--- src/rtl/alu_divider.sv ---
// alu_divider: multi-cycle restoring shift-subtract divider for the LEGv8
// datapath. Handles OPDIV, OPDIVU, OPREM and OPREMU; one quotient bit per
// cycle, MSB first, followed by a sign-fix cycle.
// Optional feature: define DIV_EARLY_OUT_EN to finish divide-by-zero, signed
// overflow and |iA| < |iB| requests on the accepting edge without iterating.
// The OP* parameters must match the codes in Parametros.v.
module alu_divider #(
   parameter int         WIDTH  = 64,
   parameter int         CNTW   = 6,
   parameter logic [4:0] OPDIV  = 5'b01010,
   parameter logic [4:0] OPDIVU = 5'b01011,
   parameter logic [4:0] OPREM  = 5'b01100,
   parameter logic [4:0] OPREMU = 5'b01101
) (
   input  logic             iCLK,
   input  logic             iRST,
   input  logic             iStart,
   input  logic [4:0]       iALUControl,
   input  logic [WIDTH-1:0] iA,
   input  logic [WIDTH-1:0] iB,
   output logic [WIDTH-1:0] oResult,
   output logic             oBusy,
   output logic             oDone,
   output logic             oDivZero
);

   typedef enum logic [1:0] {IDLE, CALC, FIX, DONE} state_t;

   state_t           state_q, state_d;
   logic [CNTW-1:0]  cnt_q, cnt_d;
   logic [WIDTH-1:0] quo_q, quo_d;      // dividend shifting out, quotient shifting in
   logic [WIDTH-1:0] rem_q, rem_d;      // partial remainder
   logic [WIDTH-1:0] dvs_q, dvs_d;      // divisor magnitude
   logic [WIDTH-1:0] a_q, a_d;          // raw dividend, the remainder on divide-by-zero
   logic [WIDTH-1:0] result_q, result_d;
   logic             qneg_q, qneg_d, rneg_q, rneg_d;
   logic             is_rem_q, is_rem_d, dz_q, dz_d;
   logic             busy_q, busy_d, done_q, done_d, divzero_q, divzero_d;

   logic             is_div_op, accept, op_signed, op_rem, early;
   logic [WIDTH-1:0] mag_a, mag_b, trial, q_fix, r_fix;
   logic             ge;

   // Decode the request and form operand magnitudes for signed ops
   always_comb begin
      is_div_op = (iALUControl == OPDIV)  || (iALUControl == OPDIVU) ||
                  (iALUControl == OPREM)  || (iALUControl == OPREMU);
      accept    = iStart && is_div_op && ((state_q == IDLE) || (state_q == DONE));
      op_signed = (iALUControl == OPDIV) || (iALUControl == OPREM);
      op_rem    = (iALUControl == OPREM) || (iALUControl == OPREMU);
      mag_a     = (op_signed && iA[WIDTH-1]) ? -iA : iA;
      mag_b     = (op_signed && iB[WIDTH-1]) ? -iB : iB;
   end

`ifdef DIV_EARLY_OUT_EN
   logic             ovf_case, zero_case, small_case;
   logic [WIDTH-1:0] early_res;

   // Detect requests whose result is known without iterating
   always_comb begin
      zero_case  = (iB == '0);
      ovf_case   = op_signed && (iA == {1'b1, {(WIDTH-1){1'b0}}}) && (iB == '1);
      small_case = (mag_a < mag_b);
      early      = zero_case || ovf_case || small_case;
      if (zero_case)     early_res = op_rem ? iA : '1;
      else if (ovf_case) early_res = op_rem ? '0 : iA;
      else               early_res = op_rem ? iA : '0;
   end
`else
   assign early = 1'b0;
`endif

   // One restoring step; the carry bit covers partial remainders wider than WIDTH
   always_comb begin
      trial = {rem_q[WIDTH-2:0], quo_q[WIDTH-1]};
      ge    = rem_q[WIDTH-1] || (trial >= dvs_q);
      q_fix = qneg_q ? -quo_q : quo_q;
      r_fix = rneg_q ? -rem_q : rem_q;
   end

   // Next-state logic
   always_comb begin
      state_d = state_q;
      case (state_q)
         IDLE, DONE: state_d = accept ? (early ? DONE : CALC) : IDLE;
         CALC:       if (cnt_q == '0) state_d = FIX;
         FIX:        state_d = DONE;
         default:    state_d = IDLE;
      endcase
   end

   // Datapath and registered-output next values
   always_comb begin
      // NOTE: every variable gets a default first so no path leaves it unassigned (no latch).
      cnt_d     = cnt_q;
      quo_d     = quo_q;
      rem_d     = rem_q;
      dvs_d     = dvs_q;
      a_d       = a_q;
      qneg_d    = qneg_q;
      rneg_d    = rneg_q;
      is_rem_d  = is_rem_q;
      dz_d      = dz_q;
      result_d  = result_q;
      divzero_d = divzero_q;
      busy_d    = (state_d == CALC) || (state_d == FIX);
      done_d    = (state_d == DONE);
      if (accept) begin
         cnt_d    = CNTW'(WIDTH-1);
         quo_d    = mag_a;
         rem_d    = '0;
         dvs_d    = mag_b;
         a_d      = iA;
         qneg_d   = op_signed && (iA[WIDTH-1] ^ iB[WIDTH-1]);
         rneg_d   = op_signed && iA[WIDTH-1];
         is_rem_d = op_rem;
         dz_d     = (iB == '0);
`ifdef DIV_EARLY_OUT_EN
         if (early) begin
            result_d  = early_res;
            divzero_d = zero_case;
         end
`endif
      end else begin
         case (state_q)
            CALC: begin
               rem_d = ge ? (trial - dvs_q) : trial;
               quo_d = {quo_q[WIDTH-2:0], ge};
               cnt_d = cnt_q - CNTW'(1);
            end
            FIX: begin
               if (dz_q) result_d = is_rem_q ? a_q : '1;
               else      result_d = is_rem_q ? r_fix : q_fix;
               divzero_d = dz_q;
            end
            default: ;
         endcase
      end
   end

   // State and datapath registers; reset aborts any operation in flight
   always_ff @(posedge iCLK or posedge iRST) begin
      if (iRST) begin
         state_q   <= IDLE;
         cnt_q     <= '0;
         quo_q     <= '0;
         rem_q     <= '0;
         dvs_q     <= '0;
         a_q       <= '0;
         qneg_q    <= 1'b0;
         rneg_q    <= 1'b0;
         is_rem_q  <= 1'b0;
         dz_q      <= 1'b0;
         result_q  <= '0;
         busy_q    <= 1'b0;
         done_q    <= 1'b0;
         divzero_q <= 1'b0;
      end else begin
         // NOTE: non-blocking so every register samples pre-edge values together.
         state_q   <= state_d;
         cnt_q     <= cnt_d;
         quo_q     <= quo_d;
         rem_q     <= rem_d;
         dvs_q     <= dvs_d;
         a_q       <= a_d;
         qneg_q    <= qneg_d;
         rneg_q    <= rneg_d;
         is_rem_q  <= is_rem_d;
         dz_q      <= dz_d;
         result_q  <= result_d;
         busy_q    <= busy_d;
         done_q    <= done_d;
         divzero_q <= divzero_d;
      end
   end

   assign oResult  = result_q;
   assign oBusy    = busy_q;
   assign oDone    = done_q;
   assign oDivZero = divzero_q;

endmodule

--- config.mk ---
export PLATFORM = asap7
export DESIGN_NAME = alu_divider
export DESIGN_NICKNAME = d
export VERILOG_FILES = /design/src/rtl/alu_divider.sv
export SDC_FILE = /design/constraint.sdc
export NUM_CORES = 1
export LEC_CHECK = 0
export BUFFER_PORTS_ARGS = -buffer_cell BUFx2_ASAP7_75t_R
export CAP_MARGIN = 25
export CORE_MARGIN = 1
export CORE_UTILIZATION = 60
export CORNER = BC
export DETAILED_ROUTE_END_ITERATION = 10
export PLACE_DENSITY = 0.81
export SYNTH_ARGS = -nofsm -noshare
export SYNTH_HDL_FRONTEND = slang
export SYNTH_SLANG_ARGS = --single-unit
--- constraint.sdc ---
# times in ps, capacitances in fF
create_clock -name iCLK -period 802 [get_ports iCLK]
set_clock_uncertainty 10 [all_clocks]
set_input_delay 40.1 -clock iCLK [delete_from_list [all_inputs] [get_ports iCLK]]
set_output_delay 40.1 -clock iCLK [all_outputs]
set_load 1 [all_outputs]
Word level (Yosys, flattened, before mapping)
Cells that the tools add are included.
W data, S select, Z words.
Storage, ports and cells
  register bits after elaboration: 335
  word-level logic and storage cells: 69
  input port bits: 136
  output and inout bits: 67
Operators by class
  order comparisons: 1
  muxes and demuxes: 17
  eq/ne operators: 10
  bitwise operators: 2
  reduce and logical (&&, ||, !) cells: 19
  add/subtract/negate cells: 6
Operators with widths (count)
  $mux W64: 12
  $neg A64 Y64: 4
  $ge A64 B64 Y1: 1
  $logic_not A64 Y1: 1
  $sub A64 B64 Y64: 1
  $eq A5 B4 Y1 const B: 4
  $mux W6: 2
  $eq A2 B2 Y1 const B: 4
  $logic_or A1 B1 Y1: 8
  $logic_not A6 Y1: 1
  $pmux W2 S3: 1
  $sub A6 B1 Y6 const B: 1
  $logic_and A1 B1 Y1: 5
  $eq A2 B1 Y1 const B: 2
  $logic_not A2 Y1: 1
  $mux W2: 1
  $reduce_and A2 Y1: 1
  $reduce_bool A2 Y1: 1
  $reduce_or A2 Y1: 1
  $mux W1: 1
  $not A1 Y1: 1
  $xor A1 B1 Y1: 1

Longest topological paths before layout
Gate-level depths: netlist (run 1).
  depth in word-level cells: 10
  mapped depth: 14
  depth with buffers taken out: 12

Least setup slack after synthesis (run 1)
OpenSTA, ideal clock, no wires.
  path type: register to register
  start: register dvs_q[0]
  end: register rem_q[47]
  library setup time: 15.0 ps
  data arrival time: 351.3 ps
  buffers on the path: 2
  clock period less this slack: 376.2 ps
  slack: 425.8 ps
  required time: 777.0 ps
  cell stages (with the launch flop): 15
  path through: DFFASRHQNx1 -> INVx1 -> AND2x2 -> FAx1 -> MAJx2 -> MAJx2 -> AO21x1 -> AO21x1 -> AO222x2 -> AO222x2 -> OR2x2 -> BUFx3 -> BUFx4f -> NAND3x1 -> AO32x1
Between the ends
  longest elaborated chain between the ends: 5
  elaborated cells on any way between the ends: 6
  classes of those cells: add/sub: 1; order compare: 1; mux: 3; reduce/logical: 1
Ends and longest elaborated chain
  start: declaration: line 33  | logic [WIDTH-1:0] dvs_q, dvs_d;
  start signal: assignment: line 164  | dvs_q <= dvs_d;
  $ge A64 B64 Y1: line 76  | ge = rem_q[WIDTH-1] || (trial >= dvs_q);
  $logic_or A1 B1 Y1: line 76
  $mux W64 *: line 127  | rem_d = ge ? (trial - dvs_q) : trial;
  $mux W64 *: line 125  | case (state_q)
  $mux W64 *: line 108  | if (accept) begin
  end signal: assignment: line 163  | rem_q <= rem_d;
  end: declaration: line 32  | logic [WIDTH-1:0] rem_q, rem_d;
Every way passes the cells marked *; elsewhere a longest branch is shown, timed or not. The select of a mux whose other input is x is not followed.
A chain may end at the register's enable or synchronous reset.

Worst setup path in the final report (run 1)
  start: register dvs_q[0]
  end: register rem_q[62]
The elaborated chain is that of the path after synthesis.

==> impl_metrics.sql, run 1 <==
INSERT INTO impl_metrics (metric_group, metric, value, unit) VALUES
('status', 'status', 'finished with violations', ''),
('status', 'violations', 'slew limit', ''),
('timing', 'hold-worst-slack', '0.550', 'ps'),
('die', 'floorplan.die_area', '821', 'um^2'),
('route', 'finalWirelength', '10.9', 'mm'),
('synthesis', 'syn_area_per_cell', '0.132', 'um^2'),
('layout', 'num-nets-final', '4016', ''),
('layout', 'most_frequent_cells_in_the_layout', '492 x BUFx2_ASAP7_75t_R, 335 x DFFASRHQNx1_ASAP7_75t_R, 335 x TIEHIx1_ASAP7_75t_R', ''),
('timing', 'final_setup_violation_count', '0', ''),
('timing', 'timing.max_slew.rel_slack', '-16.0', '%'),
('layout', 'area_of_combinational_cells_with_multiple_inputs', '273', 'um^2'),
('synthesis', 'synth_seq_area_share', '29.8', '%'),
('timing', 'timing.setup.tns', '0', 'ps'),
('clock_network', 'tritoncts.num_buffers', '20', ''),
('layout', 'area.sequential', '127', 'um^2'),
('power', 'p_clk_share', '39.2', '%'),
('setup_path', 'critical_path.endpoint_type', 'register', ''),
('clock_network', 'clock-root-buffer', 'BUFx8_ASAP7_75t_R', ''),
('grt', 'groute.layer.m4.usage', '3.01', '%'),
('route', 'via_count', '34339', ''),
('route', 'routedWlPerCell', '2.63', 'um'),
('setup_path', 'worstSetupPathType', 'reg -> reg', ''),
('timing', 'hold_viol_final', '0', ''),
('layout', 'drive_above_1_share', '43.2', '%'),
('synthesis', 'yosysUniqueCellTypes', '43', ''),
('synthesis', 'area_fraction_in_compound_gates_after_synthesis', '28.1', '%'),
('power', 'power_frac_seq', '39.1', '%'),
('setup_path', 'timing.critical_path.max_delay_family', 'compound AO/OA/AOI/OAI gates', ''),
('setup_path', 'crit_slowest_cell', 'NOR2x1_ASAP7_75t_R', ''),
('timing', 'tightestPinTransition', '371', 'ps'),
('die', 'boundaryPins', '203', ''),
('grt', 'globalRoutem3Util', '33.6', '%'),
('layout', 'area_added_between_synthesis_and_finish', '12.0', '%'),
('grt', 'grt_first_pass_wirelength', '16.3', 'mm'),
('clock_network', 'clock_transition_at_the_register_clock_pins_on_the_worst_setup_and_hold_paths_after_cts', '18', 'ps'),
('die', 'core_area', '704', 'um^2'),
('clock_network', 'clk-insertion-delay-late', '73', 'ps'),
('placed_design', 'gpl.final_weighted_congestion', '0.635', ''),
('clock_network', 'cts_htree_levels', '1', ''),
('clock_network', 'cts_hold_repair.buffers', '282', ''),
('route', 'ant_nets', '0', ''),
('timing', 'report.final.slew_viol_count', '74', ''),
('power', 'combinational_cell_fraction_of_total_power', '21.7', '%'),
('timing', 'rsz0062_at_grt', 'false', ''),
('layout', 'fill_cells', '3859', ''),
('grt', 'globalRouteOverflowTotal', '0', ''),
('setup_path', 'cpPeakStageDelay', '63', 'ps'),
('die', 'std_cell_rows', '98', ''),
('power', 'power.density', '2610', 'nW/um^2'),
('route', 'vias_per_cell', '8.30', ''),
('synthesis', 'share_of_synthesized_cell_area_in_full_adder_half_adder_and_majority_cells', '0.694', '%'),
('synthesis', 'synth_flop_cell', 'DFFASRHQNx1_ASAP7_75t_R', ''),
('synthesis', 'synthArstFlopShare', '100', '%'),
('flow_run', 'max-cap-violations', '0', ''),
('power', 'total_power', '1.25', 'mW'),
('clock_network', 'cts_setup_buffers', '0', ''),
('setup_path', 'cp_data_required_time', '848', 'ps'),
('die', 'chip_height', '28.7', 'um'),
('synthesis', 'yosysWarningCount', '1', ''),
('clock_network', 'cts.sinks', '335', ''),
('synthesis', 'synth_area', '426', 'um^2'),
('route', 'drt_iter0_markers', '1012', ''),
('synthesis', 'ys_seq_elements', '335', ''),
('power', 'vdd.ir_drop.worst', '2920', 'uV'),
('route', 'remaining_drc_errors', '0', ''),
('die', 'die_width', '28.7', 'um'),
('timing', 'post-route-period-util', '66.5', '%'),
('placed_design', 'portBuffers', '202', ''),
('synthesis', 'dominant_combinational_cell_family_by_area_after_synthesis', 'compound AO/OA/AOI/OAI gates', ''),
('layout', 'number_of_antenna_repair_diodes', '0', ''),
('setup_path', 'timing.critical_path.fanout_max', '37', '');
==> sequential cells by signal, indices dropped and copies added (netlist names) <==
register  cells
a_q          64
cnt_q         6
dvs_q        64
dz_q          1
is_rem_q      1
oBusy         1
oDivZero      1
oDone         1
oResult      64
qneg_q        1
quo_q        64
rem_q        64
rneg_q        1
state_q       2
==> area by class of cell <==
class / instances / share of cell area, %
clock inverter: 9 / 0.211
sequential: 335 / 26.6
clock buffer: 26 / 1.45
tie: 335 / 3.07
inverter: 214 / 1.97
tap: 246 / 1.50
multi-input combinational: 2458 / 57.2
timing repair buffer: 515 / 8.04
==> through the flow <==
step | area (um^2) | setup WS [ps] | instances | util [%]
2_1_floorplan | 441 | 111 | 3573 | -
3_3_place_gp | 448 | 297 | 3815 | 63.7
3_5_place_dp | 448 | 292 | 3815 | 63.7
4_1_cts | 477 | 289 | 4132 | 67.7
5_1_grt | 478 | 266 | 4138 | 67.8
6_report | 478 | 269 | 4138 | 67.8
==> Yosys cell counts (all sizes together) (3+ instances only) <==
master | number | share of area, %
OR5 | 10 | 0.27
OA211 | 101 | 2.8
DFFASRHQN | 335 | 30
AOI211 | 12 | 0.49
NAND2 | 255 | 5.2
OA21 | 306 | 7.3
INV | 214 | 2.2
AND4 | 60 | 1.4
XNOR2 | 286 | 11
OAI22 | 18 | 0.62
AND5 | 28 | 0.77
AOI22 | 18 | 0.62
OA31 | 7 | 0.36
AND2 | 229 | 4.7
NAND3 | 10 | 0.38
OR2 | 66 | 1.4
OAI21 | 79 | 2.2
AOI221 | 6 | 0.29
OA22 | 6 | 0.21
AO222 | 3 | 0.12
NOR2 | 30 | 0.62
AOI21 | 39 | 1.1
MAJ | 21 | 0.65
AO221 | 66 | 2.3
AO211 | 5 | 0.27
AO21 | 300 | 6.2
XOR2 | 84 | 3.2
BUF | 231 | 4.0
AND3 | 128 | 2.6
AO31 | 11 | 0.60
NOR3 | 9 | 0.34
OR4 | 50 | 1.2
AO32 | 67 | 1.8
OR3 | 118 | 2.4
AO22 | 27 | 0.83
==> worst register-to-register path, stage by stage (launching register included) <==
cell	delay [ps]
DFFASRHQNx1_ASAP7_75t_R	49
INVx1_ASAP7_75t_R	18
AND2x2_ASAP7_75t_R	20
FAx1_ASAP7_75t_R	19
MAJx2_ASAP7_75t_R	29
MAJx2_ASAP7_75t_R	22
AO21x1_ASAP7_75t_R	23
AO21x1_ASAP7_75t_R	31
AO222x2_ASAP7_75t_R	41
AO222x2_ASAP7_75t_R	59
NOR2x1_ASAP7_75t_R	79
BUFx3_ASAP7_75t_R	51
AND2x2_ASAP7_75t_R	49
OA31x2_ASAP7_75t_R	18
==> cells by family (layout without fill, tap and decap cells) <==
logic type               Yosys count  count (layout)
adder cells (fa/ha/maj)           22              22
AND/OR/NAND/NOR                  993             993
buffers and inverters            445             764
other                              1             335
flip-flops                       335             335
AO/OA/AOI/OAI                   1073            1073
XOR/XNOR                         370             370
==> power by group through the flow <==
| stage | clock network, mW | logic, mW | registers, mW |
|---|---|---|---|
| finish | 0.489 | 0.270 | 0.488 |
| CTS | 0.489 | 0.266 | 0.488 |
| floorplan | 0 | 0.202 | 0.501 |
| detailed placement | 0 | 0.239 | 0.499 |
| global route | 0.506 | 0.279 | 0.489 |
| global placement | 0 | 0.238 | 0.499 |
==> final timing paths <==
check	to	slack, ps	start	depth (start not counted)
setup / recovery	rem_q[62]	269	dvs_q[0]	13
hold / removal	quo_q[46]	0.5	iA[46]	4
setup reg to reg	rem_q[62]	269	dvs_q[0]	13
hold reg to reg	oResult[51]	28	oResult[51]	1
max in group asynchronous	a_q[12]	568	iRST	7
min in group asynchronous	dvs_q[57]	3	iRST	5
==> layer usage <==
metal	vias to the layer above	routed length (um)
M7	-	0
M2	18902	3350
M4	264	1490
M5	4	305
M3	2757	5760
M6	0	1
M1	12412	-
No activity file was read; power rests on OpenSTA's default activity.
==> run 2, diff against run 1 <==
- ABC_AREA: not set -> 1
- PLACE_DENSITY: 0.81 -> 0.8
- clock period: 802 -> 515 ps (I/O delays scaled with it)
==> run 2 against run 1 <==
  * The run now ends clean
  * Largest cell class unchanged
  * Clock-buffer cell count up 3
  * Clock power rose by 63%
  * Wire length increased by 22%
  * Critical path type unchanged
  * Sequential power up 37%
  * Critical path depth increased by 1
  * Non-clock buffer count increased by 165
==> impl_metrics.sql, run 2 <==
INSERT INTO impl_metrics (metric_group, metric, value, unit) VALUES
('worst_hold_path', 'hold_depth', '6', ''),
('synthesis', 'syn_area_per_cell', '0.117', 'um^2'),
('timing', 'post-route-period-util', '85.2', '%'),
('synthesis', 'post_synth_main_area_contributors', 'DFFASRHQNx1_ASAP7_75t_R 26%, AO21x1_ASAP7_75t_R 9.0%, OAI21x1_ASAP7_75t_R 7.9%', ''),
('synthesis', 'netlist.area_leader.share', '26.2', '%'),
('clock_network', 'tritoncts.num_buffers', '20', ''),
('grt', 'grt.total_usage', '16.9', '%'),
('timing', 'hold-worst-slack', '2.18', 'ps'),
('route', 'm4RoutedLength', '2.01', 'mm'),
('synthesis', 'synth_seq_area_share', '26.2', '%'),
('timing', 'timing.max_slew.rel_slack', '20.3', '%'),
('synthesis', 'syn-instance-count', '4160', ''),
('layout', 'most_frequent_cells_in_the_layout', '638 x BUFx2_ASAP7_75t_R, 561 x INVx1_ASAP7_75t_R, 501 x AO21x1_ASAP7_75t_R', ''),
('clock_network', 'clock_transition_at_the_register_clock_pins_on_the_worst_setup_and_hold_paths_after_cts', '15', 'ps'),
('synthesis', 'synth_flop_cell', 'DFFASRHQNx1_ASAP7_75t_R', ''),
('die', 'std_cell_rows', '104', ''),
('placed_design', 'gpl.final_weighted_congestion', '0.669', ''),
('power', 'total_power', '1.69', 'mW'),
('grt', 'grt_pass1_vias', '36399', ''),
('route', 'drt-m2-wl', '4.00', 'mm'),
('synthesis', 'ys_seq_elements', '335', ''),
('layout', 'num-nets-final', '5125', ''),
('power', 'power.density', '3070', 'nW/um^2'),
('worst_hold_path', 'worst_hold_path_type', 'in -> reg', ''),
('layout', 'area_added_between_synthesis_and_finish', '13.4', '%'),
('clock_network', 'cts_setup_buffers', '0', ''),
('synthesis', 'top_count_cell_post_synth', 'INVx1_ASAP7_75t_R', ''),
('route', 'drt_iter0_markers', '849', ''),
('route', 'm3_wire_length', '6.87', 'mm'),
('setup_path', 'reg2reg_depth', '14', ''),
('clock_network', 'cts.sinks', '335', ''),
('placed_design', 'place_inst', '4792', ''),
('clock_network', 'clk-insertion-delay-late', '73', 'ps'),
('synthesis', 'yosysWarningCount', '1', ''),
('setup_path', 'cp-start-kind', 'register', ''),
('power', 'cellLeakagePower', '359', 'nW'),
('synthesis', 'post_synth_most_frequent_cells', '564 x INVx1_ASAP7_75t_R, 501 x AO21x1_ASAP7_75t_R, 428 x NOR2x1_ASAP7_75t_R', ''),
('setup_path', 'critPathArrivalTime', '486', 'ps'),
('timing', 'final_setup_violation_count', '0', ''),
('synthesis', 'synth_area', '485', 'um^2'),
('timing', 'timing.setup.tns', '0', 'ps'),
('synthesis', 'synthArstFlopShare', '100', '%'),
('route', 'ant_nets', '0', ''),
('timing', 'report.final.slew_viol_count', '0', ''),
('route', 'routedWlPerCell', '2.52', 'um'),
('layout', 'drive_above_1_share', '28.5', '%'),
('die', 'core_area', '796', 'um^2'),
('flow_run', 'max-cap-violations', '0', ''),
('clock_network', 'cts_tree', 'built', ''),
('placed_design', 'dp_hpwl', '9.99', 'mm'),
('route', 'via_count', '40824', ''),
('placed_design', 'portBuffers', '202', ''),
('route', 'vias_per_cell', '7.76', ''),
('timing', 'tightestPinTransition', '255', 'ps'),
('grt', 'grt_first_pass_wirelength', '20.0', 'mm'),
('route', 'finalWirelength', '13.3', 'mm'),
('die', 'floorplan.die_area', '926', 'um^2'),
('die', 'chip_height', '30.4', 'um'),
('layout', 'number_of_antenna_repair_diodes', '0', ''),
('setup_path', 'critical_path.endpoint_type', 'register', ''),
('clock_network', 'clock-root-buffer', 'BUFx8_ASAP7_75t_R', ''),
('layout', 'final_common_cell', 'BUFx2_ASAP7_75t_R', ''),
('status', 'status', 'finished clean', ''),
('clock_network', 'cts_htree_levels', '1', ''),
('timing', 'fmax', '2280', 'MHz'),
('synthesis', 'synthDominantAreaCellType', 'DFFASRHQNx1_ASAP7_75t_R', ''),
('power', 'vdd.ir_drop.worst', '4230', 'uV'),
('grt', 'pin_count_of_the_biggest_net_entering_global_routing', '76', ''),
('synthesis', 'yosysUniqueCellTypes', '47', ''),
('timing', 'hold_viol_final', '0', ''),
('die', 'boundaryPins', '203', ''),
('timing', 'post-route-min-period', '439', 'ps'),
('setup_path', 'timing.critical_path.fanout_max', '53', ''),
('setup_path', 'worstSetupPathType', 'reg -> reg', ''),
('route', 'drt_pre_antenna_iters', '4', ''),
('clock_network', 'max-clock-path-buffers', '3', ''),
('die', 'die_width', '30.4', 'um'),
('die', 'start_util', '60.9', '%'),
('layout', 'finalNonFillerCells', '5263', ''),
('timing', 'rsz0062_at_grt', 'false', ''),
('setup_path', 'cp_data_required_time', '562', 'ps'),
('grt', 'globalRouteOverflowTotal', '0', ''),
('route', 'remaining_drc_errors', '0', '');
run 2: what timing repair did:
| item | CTS | global route |
|---|---|---|
| hold buffers | 433 | 0 |
| resized for setup | 0 | 0 |
| endpoints found under the hold margin | 287 | 0 |
run 2: path summary, 6_finish.rpt:
path | from | to | slack (ps)
min in group asynchronous | iRST | oResult[50] | 14
max in group asynchronous | iRST | a_q[33] | 381
worst max-delay path | state_q[1] | quo_q[58] | 76
worst min-delay path | iA[34] | a_q[34] | 2
worst min register to register | a_q[12] | a_q[12] | 28
worst max register to register | state_q[1] | quo_q[58] | 76
run 2: final cells by class:
| type | count | area (um^2) |
|---|---|---|
| clock buffers | 29 | 7.51 |
| clock inverters | 7 | 0.860 |
| fillers | 4230 | 246 |
| inverters | 579 | 25.7 |
| multi-input cells | 3037 | 315 |
| flip-flops and latches | 335 | 127 |
| well taps | 261 | 7.61 |
| tie cells | 335 | 14.7 |
| repair buffers | 680 | 51.5 |
run 2: per-layer routing:
metal	up-vias	track usage [%]	share of wire, %
M7	-	0	0
M6	0	0	0
M5	2	2.89	2.9
M4	331	3.87	15
M3	3516	37.2	52
M2	22046	37.7	30
M1	14929	-	-
run 2: cell families (layout without fill, tap and decap cells):
family                     count (synthesis)  in the layout  share of synthesized area [%]
AOI/OAI and AO/OA                       1312           1312                           28.7
DFF                                      335            335                           26.2
buffers and inverters                    787           1295                           8.89
adders and majority gates                 17             17                          0.475
and+or+nand+nor                         1525           1525                           29.6
xor gates and xnor gates                 183            183                           6.10
other                                      1            335                        0.00902
run 2: where the power goes:
group	total, mW	switching [mW]	leakage, nW	internal, mW
sequential	0.670	0	38.2	0.670
clock	0.798	0.383	7.87	0.415
combinational	0.220	0.120	313	0.0992
run 2: through the flow:
| step | worst slack (ps) | utilization, % | instance area [um^2] |
|---|---|---|---|
| final | 76.0 | 69.0 | 550 |
| after global routing | 80.3 | 69.0 | 550 |
| after floorplan | 162 | - | 500 |
| after CTS | 107 | 69.0 | 549 |
| after detailed placement | 113 | 64.0 | 509 |
| after global placement | 119 | 64.0 | 509 |
run 2: critical path, stage by stage (launching register included):
cell	delay (ps)
DFFASRHQNx1_ASAP7_75t_R	52
INVx1_ASAP7_75t_R	10
BUFx3_ASAP7_75t_R	30
NOR2x1_ASAP7_75t_R	17
INVx1_ASAP7_75t_R	15
NAND3x1_ASAP7_75t_R	16
NOR2x2_ASAP7_75t_R	43
INVx3_ASAP7_75t_R	53
BUFx6f_ASAP7_75t_R	38
AO21x1_ASAP7_75t_R	30
AOI21x1_ASAP7_75t_R	13
OAI21x1_ASAP7_75t_R	8
BUFx2_ASAP7_75t_R	19
OAI22x1_ASAP7_75t_R	8
BUFx2_ASAP7_75t_R	19
==> run 3, diff against run 2 <==
- PLACE_DENSITY: 0.8 -> not set
- PLACE_DENSITY_LB_ADDON: not set -> 0.12
==> run 3 against run 2 <==
  * Flip-flop and latch count unchanged
  * Cell area increased by 0.34%
  * Worst hold slack improved by 2.2 ps
  * Sequential power about the same
  * Critical path type unchanged
==> impl_metrics.sql, run 3 (synthesis gave the netlist of run 2 again) <==
INSERT INTO impl_metrics (metric_group, metric, value, unit) VALUES
('clock_network', 'cts_resized', '0', ''),
('grt', 'globalRouteOverflowTotal', '0', ''),
('route', 'drt-m2-wl', '4.33', 'mm'),
('placed_design', 'place_inst', '4789', ''),
('die', 'start_util', '60.9', '%'),
('timing', 'tightestPinTransition', '215', 'ps'),
('worst_hold_path', 'worst_hold_path_type', 'in -> async', ''),
('die', 'core_area', '796', 'um^2'),
('layout', 'most_frequent_cells_in_the_layout', '673 x BUFx2_ASAP7_75t_R, 561 x INVx1_ASAP7_75t_R, 501 x AO21x1_ASAP7_75t_R', ''),
('route', 'vias_per_cell', '7.65', ''),
('grt', 'grt_pass1_vias', '35768', ''),
('die', 'chip_height', '30.4', 'um'),
('timing', 'rsz0062_at_grt', 'false', ''),
('power', 'vdd.ir_drop.worst', '3110', 'uV'),
('clock_network', 'cts.sinks', '335', ''),
('route', 'routedWlPerCell', '2.52', 'um'),
('setup_path', 'critPathArrivalTime', '471', 'ps'),
('layout', 'area_of_combinational_cells_with_multiple_inputs', '315', 'um^2'),
('timing', 'report.final.slew_viol_count', '0', ''),
('clock_network', 'clock_transition_at_the_register_clock_pins_on_the_worst_setup_and_hold_paths_after_cts', '19', 'ps'),
('layout', 'area_added_between_synthesis_and_finish', '13.7', '%'),
('route', 'finalWirelength', '13.4', 'mm'),
('layout', 'final_core_util', '69.3', '%'),
('clock_network', 'clk-insertion-delay-late', '77', 'ps'),
('placed_design', 'cell_area_after_placement', '509', 'um^2'),
('timing', 'hold-worst-slack', '4.39', 'ps'),
('die', 'boundaryPins', '203', ''),
('layout', 'final_design_area_no_fill', '552', 'um^2'),
('route', 'remaining_drc_errors', '0', ''),
('route', 'drt_iter0_markers', '770', ''),
('grt', 'grt.total_usage', '16.9', '%'),
('layout', 'num-nets-final', '5159', ''),
('die', 'die_width', '30.4', 'um'),
('setup_path', 'worstSetupPathType', 'reg -> reg', ''),
('setup_path', 'cp-start-kind', 'register', ''),
('clock_network', 'cts_htree_levels', '1', ''),
('layout', 'area.sequential', '127', 'um^2'),
('power', 'total_power', '1.68', 'mW'),
('setup_path', 'cp_data_required_time', '565', 'ps'),
('clock_network', 'tritoncts.num_buffers', '21', ''),
('setup_path', 'critical_path.endpoint_type', 'register', ''),
('setup_path', 'reg2reg_depth', '13', ''),
('timing', 'final_setup_violation_count', '0', ''),
('power', 'power.density', '3050', 'nW/um^2'),
('timing', 'finalWorstSetupSlack', '93.8', 'ps'),
('route', 'via_count', '40488', ''),
('timing', 'fmax', '2370', 'MHz'),
('status', 'status', 'finished clean', ''),
('route', 'm4RoutedLength', '1.86', 'mm'),
('timing', 'post-route-min-period', '421', 'ps'),
('timing', 'hold_viol_final', '0', ''),
('placed_design', 'portBuffers', '202', ''),
('layout', 'finalNonFillerCells', '5296', ''),
('die', 'floorplan.die_area', '926', 'um^2'),
('timing', 'timing.setup.tns', '0', 'ps'),
('clock_network', 'cts_tree', 'built', ''),
('flow_run', 'max-cap-violations', '0', ''),
('route', 'drt_pre_antenna_iters', '4', ''),
('layout', 'number_of_antenna_repair_diodes', '0', ''),
('timing', 'post-route-period-util', '81.8', '%'),
('layout', 'drive_above_1_share', '28.9', '%'),
('placed_design', 'dp_hpwl', '10.2', 'mm'),
('route', 'ant_nets', '0', ''),
('power', 'cellLeakagePower', '360', 'nW'),
('layout', 'fill_cells', '4720', ''),
('die', 'std_cell_rows', '104', ''),
('grt', 'grt_first_pass_wirelength', '19.9', 'mm'),
('layout', 'final_common_cell', 'BUFx2_ASAP7_75t_R', ''),
('timing', 'timing.max_slew.rel_slack', '32.9', '%'),
('grt', 'pin_count_of_the_biggest_net_entering_global_routing', '113', ''),
('route', 'm3_wire_length', '6.82', 'mm'),
('placed_design', 'pre_cts_ws', '129', 'ps'),
('placed_design', 'gpl.final_weighted_congestion', '0.669', ''),
('clock_network', 'cts_hold_repair.buffers', '470', ''),
('clock_network', 'clock-root-buffer', 'BUFx8_ASAP7_75t_R', ''),
('clock_network', 'cts_setup_buffers', '0', ''),
('clock_network', 'max-clock-path-buffers', '3', ''),
('setup_path', 'timing.critical_path.fanout_max', '101', '');
run 3: cell count changes in the layout (fill, tap and decap cells not counted), moves of 2 or more:
| cell | before | now |
|---|---|---|
| BUFx3_ASAP7_75t_R | 29 | 27 |
| BUFx2_ASAP7_75t_R | 638 | 673 |
| BUFx8_ASAP7_75t_R | 6 | 3 |
| BUFx16f_ASAP7_75t_R | 20 | 18 |
| INVx3_ASAP7_75t_R | 2 | 5 |
| INVx5_ASAP7_75t_R | 2 | 4 |
run 3: critical path: stages, from the launching register on:
cell and delay [ps]:
DFFASRHQNx1_ASAP7_75t_R 52, BUFx3_ASAP7_75t_R 31, INVx1_ASAP7_75t_R 20, NOR2x1_ASAP7_75t_R 15
INVx2_ASAP7_75t_R 10, NAND3x1_ASAP7_75t_R 22, NOR2x2_ASAP7_75t_R 38, BUFx6f_ASAP7_75t_R 39
NAND2x1_ASAP7_75t_R 40, OAI21x1_ASAP7_75t_R 13, AND2x2_ASAP7_75t_R 18, BUFx2_ASAP7_75t_R 14
OAI21x1_ASAP7_75t_R 8, BUFx2_ASAP7_75t_R 14
run 3: routing by layer:
metal	up-vias	track usage, %	share of wire, %
M7	-	0	0
M6	0	0	0
M5	4	2.83	2.6
M4	310	3.93	14
M3	3141	36.4	51
M2	22034	39.0	32
M1	14999	-	-
run 3: area by class of cell:
class                   count  share of cell area (%)
repair buffers            713                    9.67
well taps                 261                    1.38
multi-input cells        3037                    57.1
flip-flops and latches    335                    23.0
inverters                 579                    4.65
tie cells                 335                    2.66
clock inverters            13                   0.301
clock buffers              23                    1.23
run 3: power by group:
| group | leakage (nW) | internal [mW] | switching (mW) |
|---|---|---|---|
| Combinational | 314 | 0.0997 | 0.120 |
| Clock | 7.75 | 0.392 | 0.398 |
| Sequential | 38.2 | 0.670 | 0 |
| Total | 360 | 1.16 | 0.518 |
run 3: worst paths after layout:
| check | from | to | slack [ps] |
|---|---|---|---|
| worst max-delay path | state_q[0] | quo_q[60] | 94 |
| worst min-delay path | iRST | quo_q[41] | 4 |
| worst max register to register | state_q[0] | quo_q[60] | 94 |
| worst min register to register | oResult[17] | oResult[17] | 29 |
| max in group asynchronous | iRST | oResult[48] | 404 |
| min in group iCLK | iB[36] | dvs_q[36] | 5 |
